The PDK used here is IHP SG13G2 with a modified .lib file: the timing, capacitance and power values were changed, while the .lef, .gds and wire RC files are unchanged. All results below are for the modified .lib, and differ from what the original PDK gives.

===== src/rtl/alu_mc.sv =====
// Registered multi-cycle ALU: single-cycle logic/arith ops, iterative shifts,
// shift-add multiply, Z/C/N/V flags and a start/busy/done handshake.
module alu_mc #(
  parameter int unsigned W    = 8,
  parameter int unsigned BUSW = 16
) (
  input  logic            clk,
  input  logic            rst,
  input  logic            start,
  input  logic [6:0]      alus,
  input  logic [W-1:0]    ac,
  input  logic [BUSW-1:0] bus,
  output logic [W-1:0]    dout,
  output logic [W-1:0]    dout_hi,
  output logic [3:0]      flags,
  output logic            busy,
  output logic            done,
  output logic            err
);

  localparam int unsigned CW = (W > 2) ? $clog2(W) : 1;

  localparam logic [6:0] OP_ADD = 7'd1;
  localparam logic [6:0] OP_SUB = 7'd2;
  localparam logic [6:0] OP_AND = 7'd3;
  localparam logic [6:0] OP_OR  = 7'd4;
  localparam logic [6:0] OP_XOR = 7'd5;
  localparam logic [6:0] OP_INC = 7'd6;
  localparam logic [6:0] OP_CLR = 7'd7;
  localparam logic [6:0] OP_NOT = 7'd8;
  localparam logic [6:0] OP_PAS = 7'd9;
  localparam logic [6:0] OP_SHL = 7'd10;
  localparam logic [6:0] OP_SHR = 7'd11;
  localparam logic [6:0] OP_ASR = 7'd12;
  localparam logic [6:0] OP_MUL = 7'd13;

  typedef enum logic [1:0] {S_IDLE, S_EXEC, S_DONE} state_t;

  state_t        r_state;
  logic [6:0]    r_op;
  logic [W-1:0]  r_a;
  logic [W-1:0]  r_b;
  logic [W-1:0]  r_hi;
  logic          r_c;
  logic [CW-1:0] r_cnt;

  logic [CW-1:0]  w_n_in;
  logic [W:0]     w_sum;
  logic [2*W-1:0] w_prod;
  logic [W-1:0]   w_sh_a;
  logic           w_sh_c;
  logic [W-1:0]   w_lo;
  logic [W-1:0]   w_hi;
  logic           w_fc;
  logic           w_fv;
  logic           w_fz;
  logic           w_fn;
  logic           w_illegal;
  logic           w_unused;

  assign w_unused  = ^bus;
  assign w_n_in    = CW'(bus[W-1:0] % W);
  assign w_illegal = (r_op == 7'd0) || (r_op > OP_MUL);

  // One multiplier bit per step: add A into the high half, shift product right.
  assign w_sum  = {1'b0, r_hi} + (r_b[0] ? {1'b0, r_a} : (W+1)'(0));
  assign w_prod = {w_sum, r_b[W-1:1]};

  // One-bit shift step; carry captures the bit leaving the register.
  always_comb begin
    w_sh_a = r_a;
    w_sh_c = r_c;
    case (r_op)
      OP_SHL: begin w_sh_a = {r_a[W-2:0], 1'b0};    w_sh_c = r_a[W-1]; end
      OP_SHR: begin w_sh_a = {1'b0, r_a[W-1:1]};    w_sh_c = r_a[0];   end
      OP_ASR: begin w_sh_a = {r_a[W-1], r_a[W-1:1]}; w_sh_c = r_a[0];  end
      default: ;
    endcase
  end

  // Result and flags presented on the final EXEC cycle.
  always_comb begin
    w_lo = '0;
    w_hi = '0;
    w_fc = 1'b0;
    w_fv = 1'b0;
    case (r_op)
      OP_ADD: begin
        {w_fc, w_lo} = {1'b0, r_a} + {1'b0, r_b};
        w_fv = (r_a[W-1] == r_b[W-1]) && (w_lo[W-1] != r_a[W-1]);
      end
      OP_SUB: begin
        w_lo = r_a - r_b;
        w_fc = r_a < r_b;
        w_fv = (r_a[W-1] != r_b[W-1]) && (w_lo[W-1] != r_a[W-1]);
      end
      OP_AND: w_lo = r_a & r_b;
      OP_OR:  w_lo = r_a | r_b;
      OP_XOR: w_lo = r_a ^ r_b;
      OP_INC: {w_fc, w_lo} = {1'b0, r_a} + (W+1)'(1);
      OP_CLR: w_lo = '0;
      OP_NOT: w_lo = ~r_a;
      OP_PAS: w_lo = r_b;
      OP_SHL, OP_SHR, OP_ASR: begin
        w_lo = r_a;
        w_fc = r_c;
      end
      OP_MUL: begin
        {w_hi, w_lo} = w_prod;
        w_fc = |w_prod[2*W-1:W];
      end
      default: ;
    endcase
    w_fz = (w_lo == '0) && (w_hi == '0);
    w_fn = (r_op == OP_MUL) ? w_hi[W-1] : w_lo[W-1];
  end

  always_ff @(posedge clk) begin
    if (rst) begin
      r_state <= S_IDLE;
      r_op    <= '0;
      r_a     <= '0;
      r_b     <= '0;
      r_hi    <= '0;
      r_c     <= 1'b0;
      r_cnt   <= '0;
      dout    <= '0;
      dout_hi <= '0;
      flags   <= '0;
      busy    <= 1'b0;
      done    <= 1'b0;
      err     <= 1'b0;
    end else begin
      done <= 1'b0;
      err  <= 1'b0;
      case (r_state)
        S_IDLE: begin
          if (start) begin
            r_op  <= alus;
            r_a   <= ac;
            r_b   <= bus[W-1:0];
            r_hi  <= '0;
            r_c   <= 1'b0;
            // Extra EXEC cycles beyond the first: n for shifts, W-1 for MUL.
            if (alus == OP_MUL)
              r_cnt <= CW'(W - 1);
            else if (alus == OP_SHL || alus == OP_SHR || alus == OP_ASR)
              r_cnt <= w_n_in;
            else
              r_cnt <= '0;
            busy    <= 1'b1;
            r_state <= S_EXEC;
          end
        end
        S_EXEC: begin
          if (r_cnt == '0) begin
            dout    <= w_lo;
            dout_hi <= w_hi;
            if (w_illegal)
              err <= 1'b1;
            else
              flags <= {w_fz, w_fc, w_fn, w_fv};
            busy    <= 1'b0;
            done    <= 1'b1;
            r_state <= S_DONE;
          end else begin
            r_cnt <= r_cnt - CW'(1);
            if (r_op == OP_MUL)
              {r_hi, r_b} <= w_prod;
            else begin
              r_a <= w_sh_a;
              r_c <= w_sh_c;
            end
          end
        end
        S_DONE:  r_state <= S_IDLE;
        default: r_state <= S_IDLE;
      endcase
    end
  end

endmodule


===== config.mk =====
export PLATFORM = ihp-sg13g2
export DESIGN_NAME = alu_mc
export DESIGN_NICKNAME = d
export VERILOG_FILES = /design/src/rtl/alu_mc.sv
export SDC_FILE = /design/constraint.sdc
export NUM_CORES = 1
export LEC_CHECK = 0
export ABC_AREA = 1
export BUFFER_PORTS_ARGS = -buffer_cell sg13g2_buf_2
export CAP_MARGIN = 20
export CORE_MARGIN = 20
export CORE_UTILIZATION = 60
export DETAILED_ROUTE_END_ITERATION = 8
export LIB_FILES = /design/modified/sg13g2_stdcell_typ_1p20V_25C.lib
export PLACE_DENSITY = 0.82
export SYNTH_ARGS = -nofsm -noshare
export SYNTH_HDL_FRONTEND = slang
export SYNTH_SLANG_ARGS = --single-unit

===== constraint.sdc =====
create_clock -name clk -period 3.9 [get_ports clk]
set_clock_uncertainty 0.1 [all_clocks]
set_input_delay 0.195 -clock clk [delete_from_list [all_inputs] [get_ports clk]]
set_output_delay 0.195 -clock clk [all_outputs]
set_load 0.005 [all_outputs]

===== ihp-sg13g2_excerpts/config.mk =====
# Some lines of ihp-sg13g2/config.mk
# The design's config.mk overrides what is set with ?=.
export DONT_USE_CELLS += \
sg13g2_lgcp_1 \
sg13g2_sighold \
sg13g2_slgcp_1 \
sg13g2_dfrbp_2
export IO_PLACER_V ?= Metal2
export IO_PLACER_H ?= Metal3
export CORE_MARGIN ?= 17.5
export PLACE_DENSITY ?= 0.65
export MIN_ROUTING_LAYER    ?= Metal2
export MAX_ROUTING_LAYER    ?= Metal5

===== ihp-sg13g2_excerpts/tech.lef =====
# Some lines of ihp-sg13g2/lef/sg13g2_tech.lef
LAYER Metal1
  TYPE ROUTING ;
  DIRECTION HORIZONTAL ;
  PITCH 0.42 ;
  WIDTH 0.16 ;
END Metal1
LAYER Metal2
  TYPE ROUTING ;
  DIRECTION VERTICAL ;
  PITCH 0.48 ;
  WIDTH 0.20 ;
END Metal2
LAYER Metal3
  TYPE ROUTING ;
  DIRECTION HORIZONTAL ;
  PITCH 0.42 ;
  WIDTH 0.20 ;
END Metal3
LAYER Metal4
  TYPE ROUTING ;
  DIRECTION VERTICAL ;
  PITCH 0.48 ;
  WIDTH 0.20 ;
END Metal4
LAYER Metal5
  TYPE ROUTING ;
  DIRECTION HORIZONTAL ;
  PITCH 0.42 ;
  WIDTH 0.20 ;
END Metal5
# Some lines of ihp-sg13g2/lef/sg13g2_stdcell.lef
SITE CoreSite
  CLASS CORE ;
  SIZE 0.48 BY 3.78 ;
END CoreSite

===== ihp-sg13g2_excerpts/setRC.tcl =====
# Some lines of ihp-sg13g2/setRC.tcl
# Resistance in kohm and capacitance in pF, per um of wire. Final timing uses extracted values instead.
set_layer_rc -layer Metal2 -resistance 2.53519E-03 -capacitance 1.69121E-04
set_layer_rc -layer Metal3 -resistance 1.54329E-03 -capacitance 1.82832E-04
set_layer_rc -layer Metal4 -resistance 6.31424E-04 -capacitance 1.66454E-04
set_layer_rc -layer Metal5 -resistance 6.84051E-04 -capacitance 8.57431E-05
set_wire_rc -signal -resistance 2.07259E-03 -capacitance 1.73072E-04
set_wire_rc -clock -resistance 2.48603E-03 -capacitance 1.44812E-04

===== ihp-sg13g2_excerpts/modified/cells.lib =====
/* modified .lib (not the original values) */
/* An excerpt, not the whole library; the values are the modified ones that the flow read. It holds,
   for a selection of cell families, the type with the most total area after synthesis of the first
   run. Some cells of the worst setup path after synthesis of the first run are included. Some of
   that path's arcs have their delay table, with only the index points near the path's slews and
   loads. The other tables are samples, cut to their first index points. Everything else is left
   out. */
/* /design/modified/sg13g2_stdcell_typ_1p20V_25C.lib (modified) */
library (sg13g2_stdcell_typ_1p20V_25C) {
  delay_model : table_lookup;
  capacitive_load_unit (1,pf);
  leakage_power_unit : "1pW";
  time_unit : "1ns";
  voltage_unit : "1V";
  nom_voltage : 1.2;
  power_lut_template (POWER_7x7ds1) {
    variable_1 : input_transition_time;
    variable_2 : total_output_net_capacitance;
  }
  lu_table_template (TIMING_DELAY_7x7ds1) {
    variable_1 : input_net_transition;
    variable_2 : total_output_net_capacitance;
  }
  power_lut_template (passive_POWER_7x1ds1) {
    variable_1 : input_transition_time;
  }
  cell (sg13g2_a21oi_1) {
    area : 9.072;
    cell_leakage_power : 95.0159;
    pin (Y) {
      direction : "output";
      function : "!((A1*A2)+B1)";
      timing () {
        related_pin : "A1";
        timing_sense : negative_unate;
        timing_type : combinational;
        cell_rise (TIMING_DELAY_7x7ds1) {
          index_1 ("0.0186, 0.0966, 0.174");
          index_2 ("0.001, 0.0234, 0.039");
          values ( \
            "0.0497248, 0.189425, 0.28486", \
            "0.0770067, 0.223832, 0.319716", \
            "0.0919408, 0.252759, 0.349864" \
          );
        }
      }
      internal_power () {
        related_pin : "B1";
        rise_power (POWER_7x7ds1) {
          index_1 ("0.0186, 0.0966, 0.174");
          index_2 ("0.001, 0.0234");
          values ( \
            "0.00116853, 0.00140168", \
            "0.00113756, 0.00127201", \
            "0.0012178, 0.00123212" \
          );
        }
      }
    }
    pin (A1) {
      direction : "input";
      capacitance : 0.00235086;
      rise_capacitance : 0.00232902;
      fall_capacitance : 0.0023727;
    }
    pin (A2) {
      direction : "input";
      capacitance : 0.0023786;
      rise_capacitance : 0.00241474;
      fall_capacitance : 0.00234246;
    }
    pin (B1) {
      direction : "input";
      capacitance : 0.00224507;
      rise_capacitance : 0.00230006;
      fall_capacitance : 0.00219008;
    }
  }
  cell (sg13g2_and3_1) {
    area : 12.7008;
    cell_leakage_power : 168.661;
    pin (X) {
      direction : "output";
      function : "(A*B*C)";
      timing () {
        related_pin : "A";
        timing_sense : positive_unate;
        timing_type : combinational;
        cell_rise (TIMING_DELAY_7x7ds1) {
          index_1 ("0.0186, 0.0966, 0.174");
          index_2 ("0.001, 0.0234");
          values ( \
            "0.0988904, 0.182059", \
            "0.13387, 0.2176", \
            "0.159334, 0.244752" \
          );
        }
      }
    }
    pin (A) {
      direction : "input";
      capacitance : 0.00225679;
      rise_capacitance : 0.00225045;
      fall_capacitance : 0.00226312;
    }
    pin (B) {
      direction : "input";
      capacitance : 0.00223782;
      rise_capacitance : 0.00227531;
      fall_capacitance : 0.00220034;
    }
    pin (C) {
      direction : "input";
      capacitance : 0.00224501;
      rise_capacitance : 0.00229318;
      fall_capacitance : 0.00219683;
    }
  }
  cell (sg13g2_buf_16) {
    area : 45.36;
    pin (X) {
      direction : "output";
      function : "A";
      timing () {
        related_pin : "A";
        timing_sense : positive_unate;
        timing_type : combinational;
        cell_rise (TIMING_DELAY_7x7ds1) {
          index_1 ("0.0186, 0.0966, 0.174, 0.3294");
          index_2 ("0.001, 0.3744");
          values ( \
            "0.0805962, 0.187116", \
            "0.134798, 0.243037", \
            "0.169957, 0.2811", \
            "0.221086, 0.338358" \
          );
        }
      }
    }
    pin (A) {
      direction : "input";
      capacitance : 0.0153449;
      rise_capacitance : 0.0156022;
      fall_capacitance : 0.0150876;
    }
  }
  cell (sg13g2_buf_8) {
    area : 23.5872;
    cell_leakage_power : 477.956;
    pin (X) {
      direction : "output";
      function : "A";
    }
    pin (A) {
      direction : "input";
      capacitance : 0.0077092;
      rise_capacitance : 0.00783797;
      fall_capacitance : 0.00758045;
    }
  }
  cell (sg13g2_dfrbpq_1) {
    area : 48.9888;
    cell_leakage_power : 321.625;
    pin (Q) {
      direction : "output";
      function : "IQ";
      timing () {
        related_pin : "CLK";
        timing_sense : non_unate;
        timing_type : rising_edge;
        cell_rise (TIMING_DELAY_7x7ds1) {
          index_1 ("0.0186, 0.0966, 0.174");
          index_2 ("0.001, 0.0234");
          values ( \
            "0.246973, 0.350058", \
            "0.306335, 0.410329", \
            "0.346892, 0.450695" \
          );
        }
      }
    }
    pin (CLK) {
      direction : "input";
      capacitance : 0.00304665;
      rise_capacitance : 0.00326629;
      fall_capacitance : 0.0027904;
      internal_power () {
        rise_power (passive_POWER_7x1ds1) {
          index_1 ("0.0186, 0.0966");
          values ( \
            "0.0079537, 0.00767556" \
          );
        }
      }
    }
    pin (D) {
      direction : "input";
      capacitance : 0.00156158;
      rise_capacitance : 0.00155048;
      fall_capacitance : 0.00157269;
    }
    pin (RESET_B) {
      direction : "input";
      capacitance : 0.00559533;
      rise_capacitance : 0.00560625;
      fall_capacitance : 0.00558622;
    }
    ff (IQ,IQN) {
      clear : "RESET_B'";
      clocked_on : "CLK";
      next_state : "D";
    }
  }
  cell (sg13g2_inv_1) {
    area : 5.4432;
    cell_leakage_power : 52.2927;
    pin (Y) {
      direction : "output";
      function : "!(A)";
      timing () {
        related_pin : "A";
        timing_sense : negative_unate;
        timing_type : combinational;
        cell_rise (TIMING_DELAY_7x7ds1) {
          index_1 ("0.0186, 0.0966");
          index_2 ("0.001, 0.0234, 0.039");
          values ( \
            "0.0248833, 0.102725, 0.155046", \
            "0.0481984, 0.154129, 0.208534" \
          );
        }
      }
    }
    pin (A) {
      direction : "input";
      capacitance : 0.00235131;
      rise_capacitance : 0.00239374;
      fall_capacitance : 0.00230888;
    }
  }
  cell (sg13g2_nand2_1) {
    area : 7.2576;
    cell_leakage_power : 52.8096;
    pin (Y) {
      direction : "output";
      function : "!(A*B)";
      timing () {
        related_pin : "A";
        timing_sense : negative_unate;
        timing_type : combinational;
        cell_fall (TIMING_DELAY_7x7ds1) {
          index_1 ("0.0186, 0.0966, 0.174");
          index_2 ("0.001, 0.0234");
          values ( \
            "0.0328627, 0.135315", \
            "0.057695, 0.180503", \
            "0.0716922, 0.219306" \
          );
        }
      }
      timing () {
        related_pin : "B";
        timing_sense : negative_unate;
        timing_type : combinational;
        cell_rise (TIMING_DELAY_7x7ds1) {
          index_1 ("0.0186, 0.0966");
          index_2 ("0.001, 0.0234, 0.039");
          values ( \
            "0.0288622, 0.0983583, 0.145554", \
            "0.0569379, 0.145486, 0.194034" \
          );
        }
      }
      internal_power () {
        related_pin : "B";
        rise_power (POWER_7x7ds1) {
          index_1 ("0.0186, 0.0966, 0.174");
          index_2 ("0.001, 0.0234");
          values ( \
            "0.00143861, 0.00154742", \
            "0.00132611, 0.00144703", \
            "0.0014119, 0.00140155" \
          );
        }
      }
    }
    pin (A) {
      direction : "input";
      capacitance : 0.0026262;
      rise_capacitance : 0.00266415;
      fall_capacitance : 0.00258824;
    }
    pin (B) {
      direction : "input";
      capacitance : 0.00271009;
      rise_capacitance : 0.00281739;
      fall_capacitance : 0.00260278;
    }
  }
  cell (sg13g2_nand2b_1) {
    area : 9.072;
    pin (Y) {
      direction : "output";
      function : "!(!A_N*B)";
      timing () {
        related_pin : "A_N";
        timing_sense : positive_unate;
        timing_type : combinational;
        cell_fall (TIMING_DELAY_7x7ds1) {
          index_1 ("0.0186, 0.0966, 0.174");
          index_2 ("0.001, 0.0234");
          values ( \
            "0.0682888, 0.172968", \
            "0.103395, 0.208721", \
            "0.125176, 0.230825" \
          );
        }
      }
    }
    pin (A_N) {
      direction : "input";
      capacitance : 0.00204038;
      rise_capacitance : 0.00206761;
      fall_capacitance : 0.00201316;
    }
    pin (B) {
      direction : "input";
      capacitance : 0.00275309;
      rise_capacitance : 0.00286078;
      fall_capacitance : 0.00264541;
    }
  }
  cell (sg13g2_nor2_1) {
    area : 7.2576;
    cell_leakage_power : 75.4604;
    pin (Y) {
      direction : "output";
      function : "!(A+B)";
    }
    pin (A) {
      direction : "input";
      capacitance : 0.00291905;
      rise_capacitance : 0.00289169;
      fall_capacitance : 0.00294641;
    }
    pin (B) {
      direction : "input";
      capacitance : 0.0028023;
      rise_capacitance : 0.00287306;
      fall_capacitance : 0.00273153;
    }
  }
  cell (sg13g2_nor2_2) {
    area : 10.8864;
    pin (Y) {
      direction : "output";
      function : "!(A+B)";
      timing () {
        related_pin : "B";
        timing_sense : negative_unate;
        timing_type : combinational;
        cell_rise (TIMING_DELAY_7x7ds1) {
          index_1 ("0.0186, 0.0966");
          index_2 ("0.001, 0.0234");
          values ( \
            "0.0323033, 0.10329", \
            "0.0536483, 0.138572" \
          );
        }
      }
    }
    pin (A) {
      direction : "input";
      capacitance : 0.00557119;
      rise_capacitance : 0.0055273;
      fall_capacitance : 0.00561508;
    }
    pin (B) {
      direction : "input";
      capacitance : 0.00538015;
      rise_capacitance : 0.00552108;
      fall_capacitance : 0.00523921;
    }
  }
  cell (sg13g2_nor2b_2) {
    area : 12.7008;
    pin (Y) {
      direction : "output";
      function : "!(A+!B_N)";
      timing () {
        related_pin : "A";
        timing_sense : negative_unate;
        timing_type : combinational;
        cell_rise (TIMING_DELAY_7x7ds1) {
          index_1 ("0.0186, 0.0966, 0.174");
          index_2 ("0.001, 0.0468, 0.078");
          values ( \
            "0.0319508, 0.173595, 0.267376", \
            "0.0533575, 0.210333, 0.304259", \
            "0.0641713, 0.245255, 0.340521" \
          );
        }
      }
    }
    pin (A) {
      direction : "input";
      capacitance : 0.00544478;
      rise_capacitance : 0.00559486;
      fall_capacitance : 0.00529472;
    }
    pin (B_N) {
      direction : "input";
      capacitance : 0.00257325;
      rise_capacitance : 0.00261602;
      fall_capacitance : 0.00253048;
    }
  }
  cell (sg13g2_o21ai_1) {
    area : 9.072;
    cell_leakage_power : 127.906;
    pin (Y) {
      direction : "output";
      function : "!((A1+A2)*B1)";
      timing () {
        related_pin : "A1";
        timing_sense : negative_unate;
        timing_type : combinational;
        cell_rise (TIMING_DELAY_7x7ds1) {
          index_1 ("0.0186, 0.0966");
          index_2 ("0.001, 0.0234, 0.039");
          values ( \
            "0.0721888, 0.241517, 0.357463", \
            "0.102976, 0.276515, 0.392766" \
          );
        }
      }
    }
    pin (A1) {
      direction : "input";
      capacitance : 0.00276467;
      rise_capacitance : 0.00284063;
      fall_capacitance : 0.00268871;
    }
    pin (A2) {
      direction : "input";
      capacitance : 0.00273929;
      rise_capacitance : 0.00289258;
      fall_capacitance : 0.002586;
    }
    pin (B1) {
      direction : "input";
      capacitance : 0.0026319;
      rise_capacitance : 0.00270569;
      fall_capacitance : 0.0025581;
    }
  }
  cell (sg13g2_tiehi) {
    area : 7.2576;
    cell_leakage_power : 66.776;
    pin (L_HI) {
      direction : "output";
      function : "1";
    }
  }
  cell (sg13g2_xnor2_1) {
    area : 14.5152;
    cell_leakage_power : 163.604;
    pin (Y) {
      direction : "output";
      function : "!(A^B)";
      timing () {
        related_pin : "A";
        timing_sense : non_unate;
        timing_type : combinational;
        cell_rise (TIMING_DELAY_7x7ds1) {
          index_1 ("0.0186, 0.0966, 0.174");
          index_2 ("0.001, 0.0234, 0.039");
          values ( \
            "0.0723468, 0.247932, 0.367542", \
            "0.108977, 0.290715, 0.410809", \
            "0.131733, 0.327668, 0.448799" \
          );
        }
      }
    }
    pin (A) {
      direction : "input";
      capacitance : 0.004385;
      rise_capacitance : 0.00441088;
      fall_capacitance : 0.00435911;
    }
    pin (B) {
      direction : "input";
      capacitance : 0.00396888;
      rise_capacitance : 0.0039855;
      fall_capacitance : 0.00395227;
    }
  }
}

Results with the modified .lib:
Cells and area after synthesis of the first run, for the excerpt's cell types
Cells by type
  dfrbpq_1: number 60, area of all instances 2939.3 µm²
  nand2_1: number 125, area of all instances 907.2 µm²
  a21oi_1: number 93, area of all instances 843.7 µm²
  o21ai_1: number 62, area of all instances 562.5 µm²
  nor2_1: number 73, area of all instances 529.8 µm²
  inv_1: number 71, area of all instances 386.5 µm²
  buf_8: number 7, area of all instances 165.1 µm²
  nor2_2: number 10, area of all instances 108.9 µm²
  xnor2_1: number 7, area of all instances 101.6 µm²
  nand2b_1: number 10, area of all instances 90.7 µm²
  nor2b_2: number 5, area of all instances 63.5 µm²
  buf_16: number 1, area of all instances 45.4 µm²
  and3_1: number 2, area of all instances 25.4 µm²
  tiehi: number 1, area of all instances 7.3 µm²
  other types (19): number 161, area of all instances 1583.6 µm²
  total: number 688, area of all instances 8360.4 µm²

Cell delays on the worst setup path before layout of the first run
Ideal clock, no wire load.
Launch
  kind: register to register
  clock arrival at the launching flip-flop: 0.0000 ns
Arcs
  dfrbpq_1: arc CLK -> Q, edges rise -> rise, slew at the input 0.0000 ns, load capacitance 0.0156 pF, cell delay 0.2999 ns, output arrival 0.2999 ns
  buf_16: arc A -> X, edges rise -> rise, slew at the input 0.1157 ns, load capacitance 0.0363 pF, cell delay 0.1538 ns, output arrival 0.4536 ns
  nand3_1: arc B -> Y, edges rise -> fall, slew at the input 0.0396 ns, load capacitance 0.0076 pF, cell delay 0.1097 ns, output arrival 0.5634 ns
  nand2b_1: arc A_N -> Y, edges fall -> fall, slew at the input 0.0974 ns, load capacitance 0.0102 pF, cell delay 0.1468 ns, output arrival 0.7102 ns
  nand2_1: arc B -> Y, edges fall -> rise, slew at the input 0.0804 ns, load capacitance 0.0028 pF, cell delay 0.0580 ns, output arrival 0.7681 ns
  nand2_1: arc B -> Y, edges rise -> fall, slew at the input 0.0409 ns, load capacitance 0.0052 pF, cell delay 0.0655 ns, output arrival 0.8337 ns
  nand2_1: arc A -> Y, edges fall -> rise, slew at the input 0.0584 ns, load capacitance 0.0027 pF, cell delay 0.0425 ns, output arrival 0.8762 ns
  nand2_1: arc A -> Y, edges rise -> fall, slew at the input 0.0322 ns, load capacitance 0.0030 pF, cell delay 0.0464 ns, output arrival 0.9226 ns
  nor2_1: arc A -> Y, edges fall -> rise, slew at the input 0.0363 ns, load capacitance 0.0026 pF, cell delay 0.0592 ns, output arrival 0.9818 ns
  nor2b_2: arc B_N -> Y, edges rise -> rise, slew at the input 0.0459 ns, load capacitance 0.0052 pF, cell delay 0.1083 ns, output arrival 1.0901 ns
  nand3_1: arc B -> Y, edges rise -> fall, slew at the input 0.0485 ns, load capacitance 0.0027 pF, cell delay 0.0807 ns, output arrival 1.1708 ns
  nor2b_1: arc A -> Y, edges fall -> rise, slew at the input 0.0646 ns, load capacitance 0.0027 pF, cell delay 0.0616 ns, output arrival 1.2324 ns
  nand2_1: arc A -> Y, edges rise -> fall, slew at the input 0.0522 ns, load capacitance 0.0030 pF, cell delay 0.0532 ns, output arrival 1.2856 ns
  nor2_1: arc A -> Y, edges fall -> rise, slew at the input 0.0390 ns, load capacitance 0.0028 pF, cell delay 0.0613 ns, output arrival 1.3469 ns
  nand2_1: arc B -> Y, edges rise -> fall, slew at the input 0.0471 ns, load capacitance 0.0052 pF, cell delay 0.0682 ns, output arrival 1.4151 ns
  nor2_2: arc B -> Y, edges fall -> rise, slew at the input 0.0510 ns, load capacitance 0.0056 pF, cell delay 0.0569 ns, output arrival 1.4720 ns
  nor2b_2: arc A -> Y, edges rise -> fall, slew at the input 0.0488 ns, load capacitance 0.0053 pF, cell delay 0.0351 ns, output arrival 1.5071 ns
  nor2b_2: arc A -> Y, edges fall -> rise, slew at the input 0.0277 ns, load capacitance 0.0016 pF, cell delay 0.0362 ns, output arrival 1.5433 ns
At the end point
  arrival: 1.5433 ns
  required time: 3.6121 ns
  setup slack: 2.0689 ns

Results with the modified .lib:
==> insert_results.sql, run 1 <==
INSERT INTO impl_metrics (metric_group, metric, value, unit) VALUES
('global_route', 'grt.metal4_usage', '0.798', '%'),
('synth', 'yosysWarnings', '1', ''),
('timing', 'timing.final.crit_period', '2.53', 'ns'),
('global_route', 'via_count_of_the_first_global_routing_pass', '4731', ''),
('placement', 'numPortBuffers', '48', ''),
('outcome', 'failed_checks', 'max-fanout violations', ''),
('worst_setup_path', 'timing.critical_path.to_type', 'flip-flop', ''),
('timing', 'timing.final.max_slew_violations', '0', ''),
('worst_setup_path', 'crit_buf_inv', '2', ''),
('global_route', 'grt_busiest_layer', 'Metal2', ''),
('final_layout', 'area_growth', '17.7', '%'),
('power_and_ir_drop', 'p_total', '1.34', 'mW'),
('synth', 'synth_sequential_area_ratio', '35.2', '%'),
('global_route', 'global_routing_metal3_resource_utilization', '14.4', '%'),
('worst_setup_path', 'r2r_slack', '1.37', 'ns'),
('placement', 'dpl_worst_slack', '1.44', 'ns'),
('worst_setup_path', 'critPathLaunchType', 'flip-flop', ''),
('global_route', 'grt_start_max_net_pins', '17', ''),
('worst_setup_path', 'endpoint', 'flags[3]', ''),
('outcome', 'outcome', 'finished, violations left', ''),
('timing', 'fin_ws', '1.37', 'ns'),
('worst_setup_path', 'worstRegToRegCells', '16', ''),
('floorplanning', 'floorplan.die.width', '158', 'um'),
('worst_setup_path', 'cp-startpoint', 'r_b[0]', ''),
('floorplanning', 'core-area', '0.0133', 'sq mm'),
('route', 'routed_via_density', '6.04', ''),
('cts', 'tritoncts', 'done', ''),
('timing', 'worst_slew_margin_rel', '82.5', '%'),
('final_layout', 'postLayoutCellArea', '0.00984', 'sq mm'),
('cts', 'clkSinkCount', '60', ''),
('worst_setup_path', 'crit_top_cell', 'sg13g2_nand2_1', ''),
('power_and_ir_drop', 'cellLeakagePower', '257', 'nW'),
('floorplanning', 'dieHeight', '158', 'um'),
('timing', 'timing.hold.ws', '0.349', 'ns'),
('worst_setup_path', 'timing.rr.start', 'r_b[0]', ''),
('power_and_ir_drop', 'power_density', '137', 'mW/mm^2'),
('route', 'vias', '5028', ''),
('hold_path', 'hold_path.class', 'flip-flop to flip-flop', ''),
('route', 'drt_iter0_drc', '415', ''),
('cts', 'clock_latency_reported_for_the_late_side_of_the_worst_skew_pair', '0.49', 'ns'),
('final_layout', 'final_util', '73.8', '%'),
('final_layout', 'mostFrequentLayoutCell', 'sg13g2_nand2_1', ''),
('timing', 'worstMarginPinSlew', '0.439', 'ns'),
('timing', 'drv_fanout', '1', ''),
('global_route', 'groute.usage.overall', '10.3', '%'),
('final_layout', 'final.fill_count', '676', ''),
('worst_setup_path', 'critPathMaxStageDelay', '0.30', 'ns'),
('timing', 'fin_setup_tns', '0', 'ns'),
('placement', 'place_hpwl', '14200', 'um'),
('synth', 'ys_ff_latch', '60', ''),
('timing', 'finalSetupViolations', '0', ''),
('worst_setup_path', 'crit_path_max_fanout', '8', ''),
('worst_setup_path', 'cp.required', '4.10', 'ns'),
('worst_setup_path', 'cp_slowest_cell', 'sg13g2_dfrbpq_1', ''),
('synth', 'post_synth_num_cell_types', '33', ''),
('cts', 'ctsRootBufferMaster', 'sg13g2_buf_4', ''),
('global_route', 'use_metal2', '27.7', '%'),
('route', 'drtAntennaViolNets', '0', ''),
('worst_setup_path', 'critical-path-top-delay-family', 'simple AND/OR/NAND/NOR gates', ''),
('flow_run', 'drv.max_cap_violation_count', '0', ''),
('final_layout', 'final_net_count', '864', ''),
('placement', 'placed_area', '0.00897', 'sq mm'),
('final_layout', 'layout_common_cells', '125 x sg13g2_nand2_1, 93 x sg13g2_a21oi_1, 73 x sg13g2_nor2_1, 71 x sg13g2_inv_1, 62 x sg13g2_o21ai_1', ''),
('timing', 'achievable-frequency', '0.395', 'GHz'),
('placement', 'gpl.final_weighted_congestion', '0.484', ''),
('timing', 'hold_viol_final', '0', ''),
('final_layout', 'layout-drive-gt1-share', '15.5', '%'),
('global_route', 'grt_antenna_before_repair', '0', ''),
('worst_setup_path', 'crit_chain', 'buf_1 -> buf_1 -> nand2_1 -> nor2_1 -> nand2b_1 -> xnor2_1 -> nor3_1 -> nor2b_1 -> nand2_1 -> a21oi_1 -> nand4_1 -> nand2_1 -> nand2_1 -> nor2_2 -> nor2b_2 -> nor2b_2', ''),
('synth', 'ys.flop_type', 'sg13g2_dfrbpq_1', ''),
('global_route', 'overflow', '0', '');
[synthesized netlist by cell type (2+ instances only)]
library cell | n | area [sq um]
sg13g2_and2_1 | 2 | 18.1
sg13g2_a22oi_1 | 10 | 108
sg13g2_nand2_2 | 25 | 272
sg13g2_nor2b_2 | 5 | 63.5
sg13g2_nand2_1 | 125 | 907
sg13g2_xnor2_1 | 7 | 102
sg13g2_buf_8 | 7 | 165
sg13g2_buf_1 | 19 | 138
sg13g2_nand4_1 | 2 | 21.8
sg13g2_nor2_2 | 10 | 109
sg13g2_o21ai_1 | 62 | 562
sg13g2_buf_2 | 9 | 81.6
sg13g2_inv_1 | 71 | 386
sg13g2_nor3_2 | 3 | 49.0
sg13g2_a21oi_1 | 93 | 844
sg13g2_nor2b_1 | 9 | 81.6
sg13g2_nor2_1 | 73 | 530
sg13g2_a221oi_1 | 6 | 87.1
sg13g2_a21oi_2 | 4 | 58.1
sg13g2_nand2b_1 | 10 | 90.7
sg13g2_nand3_1 | 41 | 372
sg13g2_xor2_1 | 2 | 29.0
sg13g2_nor3_1 | 12 | 109
sg13g2_inv_2 | 11 | 79.8
sg13g2_buf_4 | 2 | 29.0
sg13g2_and3_1 | 2 | 25.4
sg13g2_dfrbpq_1 | 60 | 2940
[worst min-delay path, delay by kind of cell (launching register included)]
family	cells	cell delay (ns)
AND/OR/NAND/NOR	1	0.05
AO/OA/AOI/OAI	1	0.06
flip-flops	1	0.29
[final cells by class]
type | instances | area [sq um] | area share [%]
clock buffers | 21 | 450 | 4.57
inverters | 83 | 477 | 4.85
multi-input cells | 506 | 4480 | 45.5
flip-flops and latches | 60 | 2940 | 29.9
tie cells | 60 | 435 | 4.42
repair buffers | 102 | 1060 | 10.8
[layer usage]
layer	vias to the layer above	share of wire (%)	wire [um]
Metal4	8	8.3	1550
Metal1	2502	-	-
Metal2	2247	53	9920
Metal3	271	38	7080
Metal5	-	0.26	48
[state kept, by name, indices dropped and copies added (netlist names)]
signal / cells
r_hi: 8
busy: 1
r_op: 7
dout_hi: 8
r_c: 1
flags: 4
dout: 8
r_a: 8
r_cnt: 3
err: 1
r_state: 2
r_b: 8
done: 1
[cells by family (layout without fill, tap and decap cells)]
| family | Yosys count | count (layout) | synth area share [%] |
|---|---|---|---|
| other | 1 | 60 | 0.0868 |
| flip-flops | 60 | 60 | 35.2 |
| buffers and inverters | 121 | 206 | 11.2 |
| XOR/XNOR | 9 | 9 | 1.56 |
| AO/OA/AOI/OAI | 175 | 175 | 19.9 |
| AND/OR/NAND/NOR | 322 | 322 | 32.1 |
[repair_timing]
item,in CTS,in global routing
resized for setup,0,0
endpoints found under the hold margin,30,0
hold buffers,26,0
setup buffers,0,0
[worst min path at each step]
stage                             to  cells past startpoint       start
after floorplan              r_op[0]                      2     alus[0]
after global placement       r_hi[2]                      2     r_hi[2]
after detailed placement     r_hi[5]                      2     r_hi[5]
after CTS                    r_hi[5]                      2     r_hi[5]
after global routing      dout_hi[7]                      2  dout_hi[7]
final                           busy                      2        busy
[report_power, final]
group / total [mW] / internal (mW) / switching, mW
logic: 0.292 / 0.0786 / 0.213
clock network: 0.377 / 0.189 / 0.187
registers: 0.675 / 0.642 / 0.0334
total: 1.34 / 0.909 / 0.434
No activity file was read; power rests on OpenSTA's default activity.
==> inputs of run 2 (changes only) <==
- CORE_UTILIZATION: 60 -> 54
- PLACE_DENSITY: 0.82 -> 0.78
- clock period: 3.9 -> 2.2 ns (I/O delays scaled with it)
Results with the modified .lib:
==> run 2 against run 1 <==
  * The run still ends with max-fanout violations unresolved
  * Sequential share of layout area decreased by 1.3 points
  * Cell area increased by 4.8%
  * Worst setup slack got worse by 1.3 ns
  * Die area increased by 8.2%
  * Via count increased by 1.8%
  * Register-to-register slack got worse by 1.3 ns
  * Sequential cell count unchanged
  * Clock power increased by 79%
  * Fmax increased by 18%
  * Largest power group unchanged
==> insert_results.sql, run 2 (synthesized netlist as in run 1, its figures left out) <==
INSERT INTO impl_metrics (metric_group, metric, value, unit) VALUES
('floorplanning', 'area_enclosed_by_the_die_boundary', '0.0270', 'sq mm'),
('floorplanning', 'top_level_ports', '57', ''),
('route', 'average_wire_per_cell_in_the_routed_design', '21.8', 'um'),
('worst_setup_path', 'critPathLaunchType', 'flip-flop', ''),
('cts', 'h-tree-depth', '4', ''),
('global_route', 'grt_start_max_net_pins', '17', ''),
('timing', 'worstMarginPinSlew', '0.459', 'ns'),
('final_layout', 'layout-drive-gt1-share', '17.6', '%'),
('power_and_ir_drop', 'internal_power_contribution', '1.64', 'mW'),
('route', 'wl_metal2', '10200', 'um'),
('final_layout', 'area_growth', '23.4', '%'),
('timing', 'timing.final.crit_period', '2.14', 'ns'),
('hold_path', 'hold_path.class', 'primary input to flip-flop', ''),
('outcome', 'failed_checks', 'max-fanout violations', ''),
('cts', 'clk_pin_slew', '0.05', 'ns'),
('floorplanning', 'start_util', '55.8', '%'),
('global_route', 'grt_antenna_before_repair', '0', ''),
('floorplanning', 'num_tap_cells', '0', ''),
('route', 'drtAntennaViolNets', '0', ''),
('power_and_ir_drop', 'max-vdd-ir-drop', '0.00379', 'V'),
('power_and_ir_drop', 'cellLeakagePower', '341', 'nW'),
('final_layout', 'mostFrequentLayoutCell', 'sg13g2_nand2_1', ''),
('timing', 'min_period_over_period', '97.4', '%'),
('floorplanning', 'core-area', '0.0150', 'sq mm'),
('outcome', 'outcome', 'finished, violations left', ''),
('global_route', 'via_count_of_the_first_global_routing_pass', '4768', ''),
('cts', 'clkSinkCount', '60', ''),
('floorplanning', 'floorplan.die.width', '164', 'um'),
('route', 'first_pass_iters', '4', ''),
('final_layout', 'n_antenna_cell', '0', ''),
('cts', 'clock_latency_reported_for_the_late_side_of_the_worst_skew_pair', '0.49', 'ns'),
('power_and_ir_drop', 'power.combinational.fraction', '22.7', '%'),
('flow_run', 'drv.max_cap_violation_count', '0', ''),
('timing', 'finalSetupViolations', '0', ''),
('route', 'vias', '5119', ''),
('placement', 'gpl.final_weighted_congestion', '0.505', ''),
('final_layout', 'multi_input_combinational_cell_area', '0.00454', 'sq mm'),
('final_layout', 'final-seq-area', '0.00295', 'sq mm'),
('timing', 'drv_fanout', '1', ''),
('route', 'wirelength', '19000', 'um'),
('worst_setup_path', 'timing.critical_path.to_type', 'flip-flop', ''),
('cts', 'cts_inserted_buffers', '17', ''),
('worst_setup_path', 'worst-endpoint-arrival', '2.34', 'ns'),
('route', 'route.detailed.drc', '0', ''),
('cts', 'maximum_clock_insertion_buffer_count', '2', ''),
('timing', 'hold_viol_final', '0', ''),
('global_route', 'overflow', '0', ''),
('final_layout', 'layout_common_cells', '119 x sg13g2_nand2_1, 90 x sg13g2_a21oi_1, 70 x sg13g2_inv_1, 70 x sg13g2_nor2_1, 63 x sg13g2_buf_1', ''),
('global_route', 'groute.usage.overall', '9.43', '%'),
('power_and_ir_drop', 'p_total', '2.43', 'mW'),
('timing', 'worst_slew_margin_rel', '81.7', '%'),
('timing', 'setup_repair_after_global_routing_missed_its_margin', 'yes', ''),
('power_and_ir_drop', 'power_frac_seq', '49.6', '%'),
('power_and_ir_drop', 'p_sw_share', '32.6', '%'),
('final_layout', 'final_net_count', '906', ''),
('timing', 'timing.final.max_slew_violations', '0', ''),
('route', 'route.metal4.wl', '1490', 'um'),
('worst_setup_path', 'crit_chain', 'buf_1 -> nand2_2 -> inv_4 -> nor2_2 -> buf_1 -> nor2_1 -> nor2_1 -> a21oi_1 -> nand3_1 -> nor2b_1 -> nand3_1 -> nor2b_1 -> nand2_1 -> nor2_2 -> nand2_2 -> nor2_2 -> nor2b_2 -> nor2b_2', ''),
('floorplanning', 'dieHeight', '164', 'um'),
('placement', 'numPortBuffers', '48', ''),
('placement', 'placedCellCount', '801', ''),
('route', 'metal3WireLength', '7260', 'um'),
('cts', 'ctsRootBufferMaster', 'sg13g2_buf_4', ''),
('timing', 'achievable-frequency', '0.467', 'GHz'),
('route', 'drt_iter0_drc', '370', ''),
('floorplanning', 'standard_cell_row_count', '32', ''),
('worst_setup_path', 'crit_buf_inv', '3', ''),
('worst_setup_path', 'critical-path-top-delay-family', 'simple AND/OR/NAND/NOR gates', ''),
('worst_setup_path', 'crit_path_max_fanout', '7', ''),
('power_and_ir_drop', 'power_density', '236', 'mW/mm^2'),
('cts', 'tritoncts', 'done', ''),
('worst_setup_path', 'critPathKind', 'flip-flop to flip-flop', ''),
('final_layout', 'final.fill_count', '786', ''),
('placement', 'place_hpwl', '14400', 'um'),
('worst_setup_path', 'critPathMaxStageDelay', '0.38', 'ns'),
('worst_setup_path', 'cp_slowest_cell', 'sg13g2_dfrbpq_2', ''),
('worst_setup_path', 'cp.required', '2.40', 'ns'),
('power_and_ir_drop', 'switchingPower', '0.792', 'mW'),
('worst_setup_path', 'crit_top_cell', 'sg13g2_nor2_2', ''),
('route', 'routed_via_density', '5.86', ''),
('power_and_ir_drop', 'clock_power_share', '27.7', '%'),
('global_route', 'first_pass_grt_wire_length', '29200', 'um'),
('final_layout', 'post_layout_nonfiller_instances', '874', '');
run 2: area by class of cell:
cell class	count	share of cell area (%)
clock buffer	21	4.36
timing repair buffer	144	14.2
sequential	60	28.6
tie	60	4.22
inverter	83	4.68
multi-input combinational	506	44.0
run 2: worst paths after layout:
| check | startpoint | endpoint | slack (ns) | cells after the start |
|---|---|---|---|---|
| worst max-delay path | r_a[2] | flags[3] | 0.06 | 18 |
| worst min-delay path | rst | dout_hi[5] | 0.27 | 3 |
| worst max register to register | r_a[2] | flags[3] | 0.06 | 18 |
| worst min register to register | r_hi[1] | r_hi[1] | 0.35 | 2 |
run 2: per-stage QoR:
step | hold slack, ns | worst slack (ns) | area (sq um) | setup TNS, ns | utilization (%)
final | 0.267 | 0.0568 | 10300 | 0 | 68.9
after detailed placement | 0.241 | -0.0951 | 9100 | -0.190 | 60.8
after CTS | 0.262 | 0.0183 | 10100 | 0 | 67.2
after global placement | 0.230 | 0.0617 | 9100 | 0 | 60.8
after global routing | 0.242 | -0.118 | 10300 | -0.516 | 68.9
after floorplan | 0.138 | 0.369 | 8790 | 0 | -
run 2: per-layer routing:
layer   share of wire [%]  GRT usage (%)
Metal3                 38           13.4
Metal4                7.9          0.477
Metal5               0.16              0
Metal2                 54           25.4
run 2: power by group through the flow:
stage                     clock network [mW]  logic, mW  registers (mW)
final                                  0.673      0.553            1.21
after global routing                   0.731      0.623            1.21
after CTS                              0.683      0.516            1.21
after detailed placement                   0      0.488            1.22
after global placement                     0      0.465            1.22
after floorplan                            0      0.385            1.18
run 2: repair_timing:
action	CTS	global route
setup buffers	0	23
endpoints found under the hold margin	38	0
hold buffers	29	0
endpoints found under the setup margin	6	10
resized for setup	7	19
pin swaps	0	15
run 2: tightest hold or removal path, cell delays in order:
cell                  delay [ns]
sg13g2_dlygate4sd3_1        0.49
sg13g2_buf_2                0.14
sg13g2_a21oi_1              0.05
==> inputs of run 3 (changes only) <==
- ABC_AREA: 1 -> unset
- CORE_UTILIZATION: 54 -> 55
Results with the modified .lib:
==> run 3 against run 2 <==
  * The run ends with max-fanout violations, negative setup slack unresolved
  * Critical path depth decreased by 7
  * Register-to-register slack worse by 0.34 ns
  * Fmax shrank 14%
  * Sequential share of layout area decreased by 5.2 points
  * First-iteration DRC count is 120% higher
  * Die area increased by 10%
  * Utilization grew 5.9 points
  * Via count is 37% higher
  * Sequential cell count stayed put
  * Critical path type unchanged
  * Largest power group unchanged
==> insert_results.sql, run 3 <==
INSERT INTO impl_metrics (metric_group, metric, value, unit) VALUES
('route', 'highest_layer', 'Metal5', ''),
('worst_setup_path', 'critPathLaunchType', 'flip-flop', ''),
('final_layout', 'n_antenna_cell', '0', ''),
('route', 'wirelength', '27900', 'um'),
('power_and_ir_drop', 'p_total', '2.54', 'mW'),
('timing', 'drv_fanout', '1', ''),
('timing', 'achievable-frequency', '0.403', 'GHz'),
('final_layout', 'final.fill_count', '761', ''),
('placement', 'place_hpwl', '20300', 'um'),
('timing', 'timing.final.max_slew_violations', '0', ''),
('worst_setup_path', 'crit_path_max_fanout', '7', ''),
('timing', 'setup_repair_after_global_routing_missed_its_margin', 'yes', ''),
('timing', 'timing.final.crit_period', '2.48', 'ns'),
('power_and_ir_drop', 'cellLeakagePower', '339', 'nW'),
('final_layout', 'final_net_count', '1091', ''),
('worst_setup_path', 'timing.rr.start', 'r_a[1]', ''),
('outcome', 'failed_checks', 'max-fanout violations, negative setup slack', ''),
('cts', 'cts_inserted_buffers', '17', ''),
('timing', 'finalSetupViolations', '19', ''),
('final_layout', 'mostFrequentLayoutCell', 'sg13g2_buf_1', ''),
('worst_setup_path', 'cp_slowest_cell', 'sg13g2_dfrbpq_2', ''),
('timing', 'worstMarginPinSlew', '0.377', 'ns'),
('route', 'metal3WireLength', '11200', 'um'),
('worst_setup_path', 'crit_top_cell', 'sg13g2_nand4_1', ''),
('power_and_ir_drop', 'power_density', '200', 'mW/mm^2'),
('floorplanning', 'area_enclosed_by_the_die_boundary', '0.0298', 'sq mm'),
('synth', 'post_synth_most_frequent_cells', '107 x sg13g2_nand2_1, 104 x sg13g2_nor2_1, 72 x sg13g2_a21oi_1', ''),
('route', 'routed_via_density', '6.61', ''),
('synth', 'synth.most_common_cell', 'sg13g2_nand2_1', ''),
('cts', 'h-tree-depth', '4', ''),
('worst_setup_path', 'timing.critical_path.to_type', 'flip-flop', ''),
('route', 'first_pass_iters', '5', ''),
('synth', 'avgSynthCellArea', '12.4', 'sq um'),
('cts', 'clkSinkCount', '60', ''),
('floorplanning', 'core-area', '0.0170', 'sq mm'),
('synth', 'synthCells', '782', ''),
('hold_path', 'worst_hold_startpoint', 'dout[6]', ''),
('global_route', 'first_pass_grt_wire_length', '42600', 'um'),
('final_layout', 'area_growth', '31.3', '%'),
('worst_setup_path', 'cp-startpoint', 'r_a[1]', ''),
('timing', 'min_period_over_period', '113', '%'),
('floorplanning', 'top_level_ports', '57', ''),
('cts', 'ctsRootBufferMaster', 'sg13g2_buf_4', ''),
('cts', 'clock_latency_reported_for_the_late_side_of_the_worst_skew_pair', '0.48', 'ns'),
('timing', 'timing.hold.ws', '0.349', 'ns'),
('worst_setup_path', 'critPathKind', 'flip-flop to flip-flop', ''),
('timing', 'fin_ws', '-0.283', 'ns'),
('synth', 'synth_sequential_area_ratio', '30.4', '%'),
('hold_path', 'hold_end', 'dout[6]', ''),
('worst_setup_path', 'cp.required', '2.39', 'ns'),
('global_route', 'groute.usage.overall', '12.5', '%'),
('floorplanning', 'start_util', '57.0', '%'),
('cts', 'maximum_clock_insertion_buffer_count', '2', ''),
('final_layout', 'layout_common_cells', '154 x sg13g2_buf_1, 104 x sg13g2_nand2_1, 101 x sg13g2_nor2_1, 76 x sg13g2_buf_2, 69 x sg13g2_o21ai_1', ''),
('placement', 'placed_area', '0.0114', 'sq mm'),
('placement', 'numPortBuffers', '48', ''),
('worst_setup_path', 'worstRegToRegCells', '11', ''),
('hold_path', 'whs_path_depth', '2', ''),
('floorplanning', 'dieHeight', '173', 'um'),
('final_layout', 'layout-drive-gt1-share', '15.2', '%'),
('floorplanning', 'standard_cell_row_count', '34', ''),
('placement', 'gpl.final_weighted_congestion', '0.565', ''),
('route', 'wl_metal2', '13100', 'um'),
('cts', 'tritoncts', 'done', ''),
('route', 'route.metal4.wl', '3570', 'um'),
('global_route', 'via_count_of_the_first_global_routing_pass', '6542', ''),
('synth', 'post_synth_main_area_contributors', 'sg13g2_dfrbpq_1 30%, sg13g2_nand2_1 8.0%, sg13g2_nor2_1 7.8%, sg13g2_a21oi_1 6.8%, sg13g2_o21ai_1 6.5%', ''),
('route', 'vias', '7000', ''),
('worst_setup_path', 'critical_path.reg2reg.endpoint', 'flags[3]', ''),
('global_route', 'overflow', '0', ''),
('route', 'route.detailed.drc', '0', ''),
('worst_setup_path', 'r2r_slack', '-0.28', 'ns'),
('cts', 'clk_pin_slew', '0.05', 'ns'),
('outcome', 'outcome', 'finished, violations left', ''),
('global_route', 'grt_antenna_before_repair', '0', ''),
('global_route', 'grt_start_max_net_pins', '17', ''),
('synth', 'ys.flop_type', 'sg13g2_dfrbpq_1', ''),
('synth', 'yosys.area.top_type', 'sg13g2_dfrbpq_1', ''),
('floorplanning', 'num_tap_cells', '0', ''),
('flow_run', 'drv.max_cap_violation_count', '0', ''),
('timing', 'worst_slew_margin_rel', '85.0', '%'),
('synth', 'post-synth-top-area-fraction', '30.4', '%'),
('synth', 'post_synth_num_cell_types', '34', ''),
('timing', 'hold_viol_final', '0', ''),
('power_and_ir_drop', 'max-vdd-ir-drop', '0.00781', 'V'),
('synth', 'ys_ff_latch', '60', ''),
('worst_setup_path', 'worst-endpoint-arrival', '2.68', 'ns'),
('synth', 'yosysWarnings', '1', ''),
('route', 'drtAntennaViolNets', '0', ''),
('route', 'average_wire_per_cell_in_the_routed_design', '26.4', 'um'),
('worst_setup_path', 'crit_chain', 'buf_8 -> buf_1 -> buf_1 -> nand2_1 -> nand4_1 -> nand4_1 -> a221oi_1 -> and4_1 -> nand4_1 -> nor4_2 -> a21o_1', ''),
('floorplanning', 'floorplan.die.width', '173', 'um'),
('worst_setup_path', 'critPathMaxStageDelay', '0.33', 'ns'),
('hold_path', 'hold_path.class', 'flip-flop to flip-flop', ''),
('final_layout', 'postLayoutCellArea', '0.0127', 'sq mm'),
('route', 'drt_iter0_drc', '797', ''),
('synth', 'mappedNetlistArea', '0.00967', 'sq mm');
[run 3: cell count changes after synthesis, sizes merged, moves of 16 or more]
cell / previous run / this run
nand4: 2 / 19
nor2: 83 / 104
a221oi: 6 / 22
nor3: 15 / 33
nand2: 150 / 107
buf: 38 / 81
a21oi: 97 / 72
inv: 83 / 23
[run 3: timing repair]
item                                   4_1_cts  5_1_grt
hold buffers                                32        0
pin swaps                                   33       34
endpoints found under the hold margin       32        0
setup endpoints to repair                   19       25
gates resized for setup                     25       37
setup buffers                               13        6
[run 3: cell families (layout without fill, tap and decap cells)]
logic type	after synthesis	in the layout	synth area share, %
xor gates and xnor gates	20	20	3.00
muxes	11	11	2.06
AOI/OAI and AO/OA	199	199	20.8
DFF	60	60	30.4
buffers and inverters	104	322	8.60
other	1	60	0.0751
and+or+nand+nor	387	387	35.0
[run 3: per-layer routing]
| layer | track usage (%) | up-vias |
|---|---|---|
| Metal1 | - | 3259 |
| Metal5 | 0 | - |
| Metal2 | 32.3 | 3171 |
| Metal4 | 1.44 | 20 |
| Metal3 | 18.0 | 550 |
[run 3: metrics by stage]
step | setup WS (ns) | std cells | TNS [ns] | utilization, %
6_report | -0.283 | 1059 | -1.51 | 74.8
5_1_grt | -0.311 | 1059 | -3.92 | 74.8
4_1_cts | -0.118 | 1054 | -0.477 | 73.8
3_5_place_dp | -0.202 | 990 | -1.52 | 67.0
3_3_place_gp | -0.0802 | 990 | -0.337 | 67.0
2_1_floorplan | 0.0434 | 841 | 0 | -
[run 3: worst max path at each step]
stage | end | slack, ns | cells past startpoint
after floorplan | flags[3] | 0.04 | 11
after global placement | flags[3] | -0.08 | 9
after detailed placement | flags[3] | -0.20 | 10
after CTS | flags[3] | -0.12 | 10
after global routing | flags[3] | -0.31 | 11
final | flags[3] | -0.28 | 11
[run 3: critical path: cells and delay by family (launching register included)]
kind	cells	cell delay (ns)
DFF	1	0.33
and+or+nand+nor	6	0.95
AOI/OAI and AO/OA	2	0.33
buffers and inverters	3	0.59
[run 3: area by class of cell]
cell class	instances	area, sq um	area share, %
Tie cell	60	435	3.43
Clock buffer	21	450	3.55
Multi-Input combinational cell	617	6020	47.5
Inverter	23	142	1.12
Timing Repair Buffer	278	2670	21.0
Sequential cell	60	2970	23.4
[run 3: where the power goes]
group          internal, mW  switching [mW]
registers              1.12          0.0482
clock network         0.334           0.337
logic                 0.221           0.478
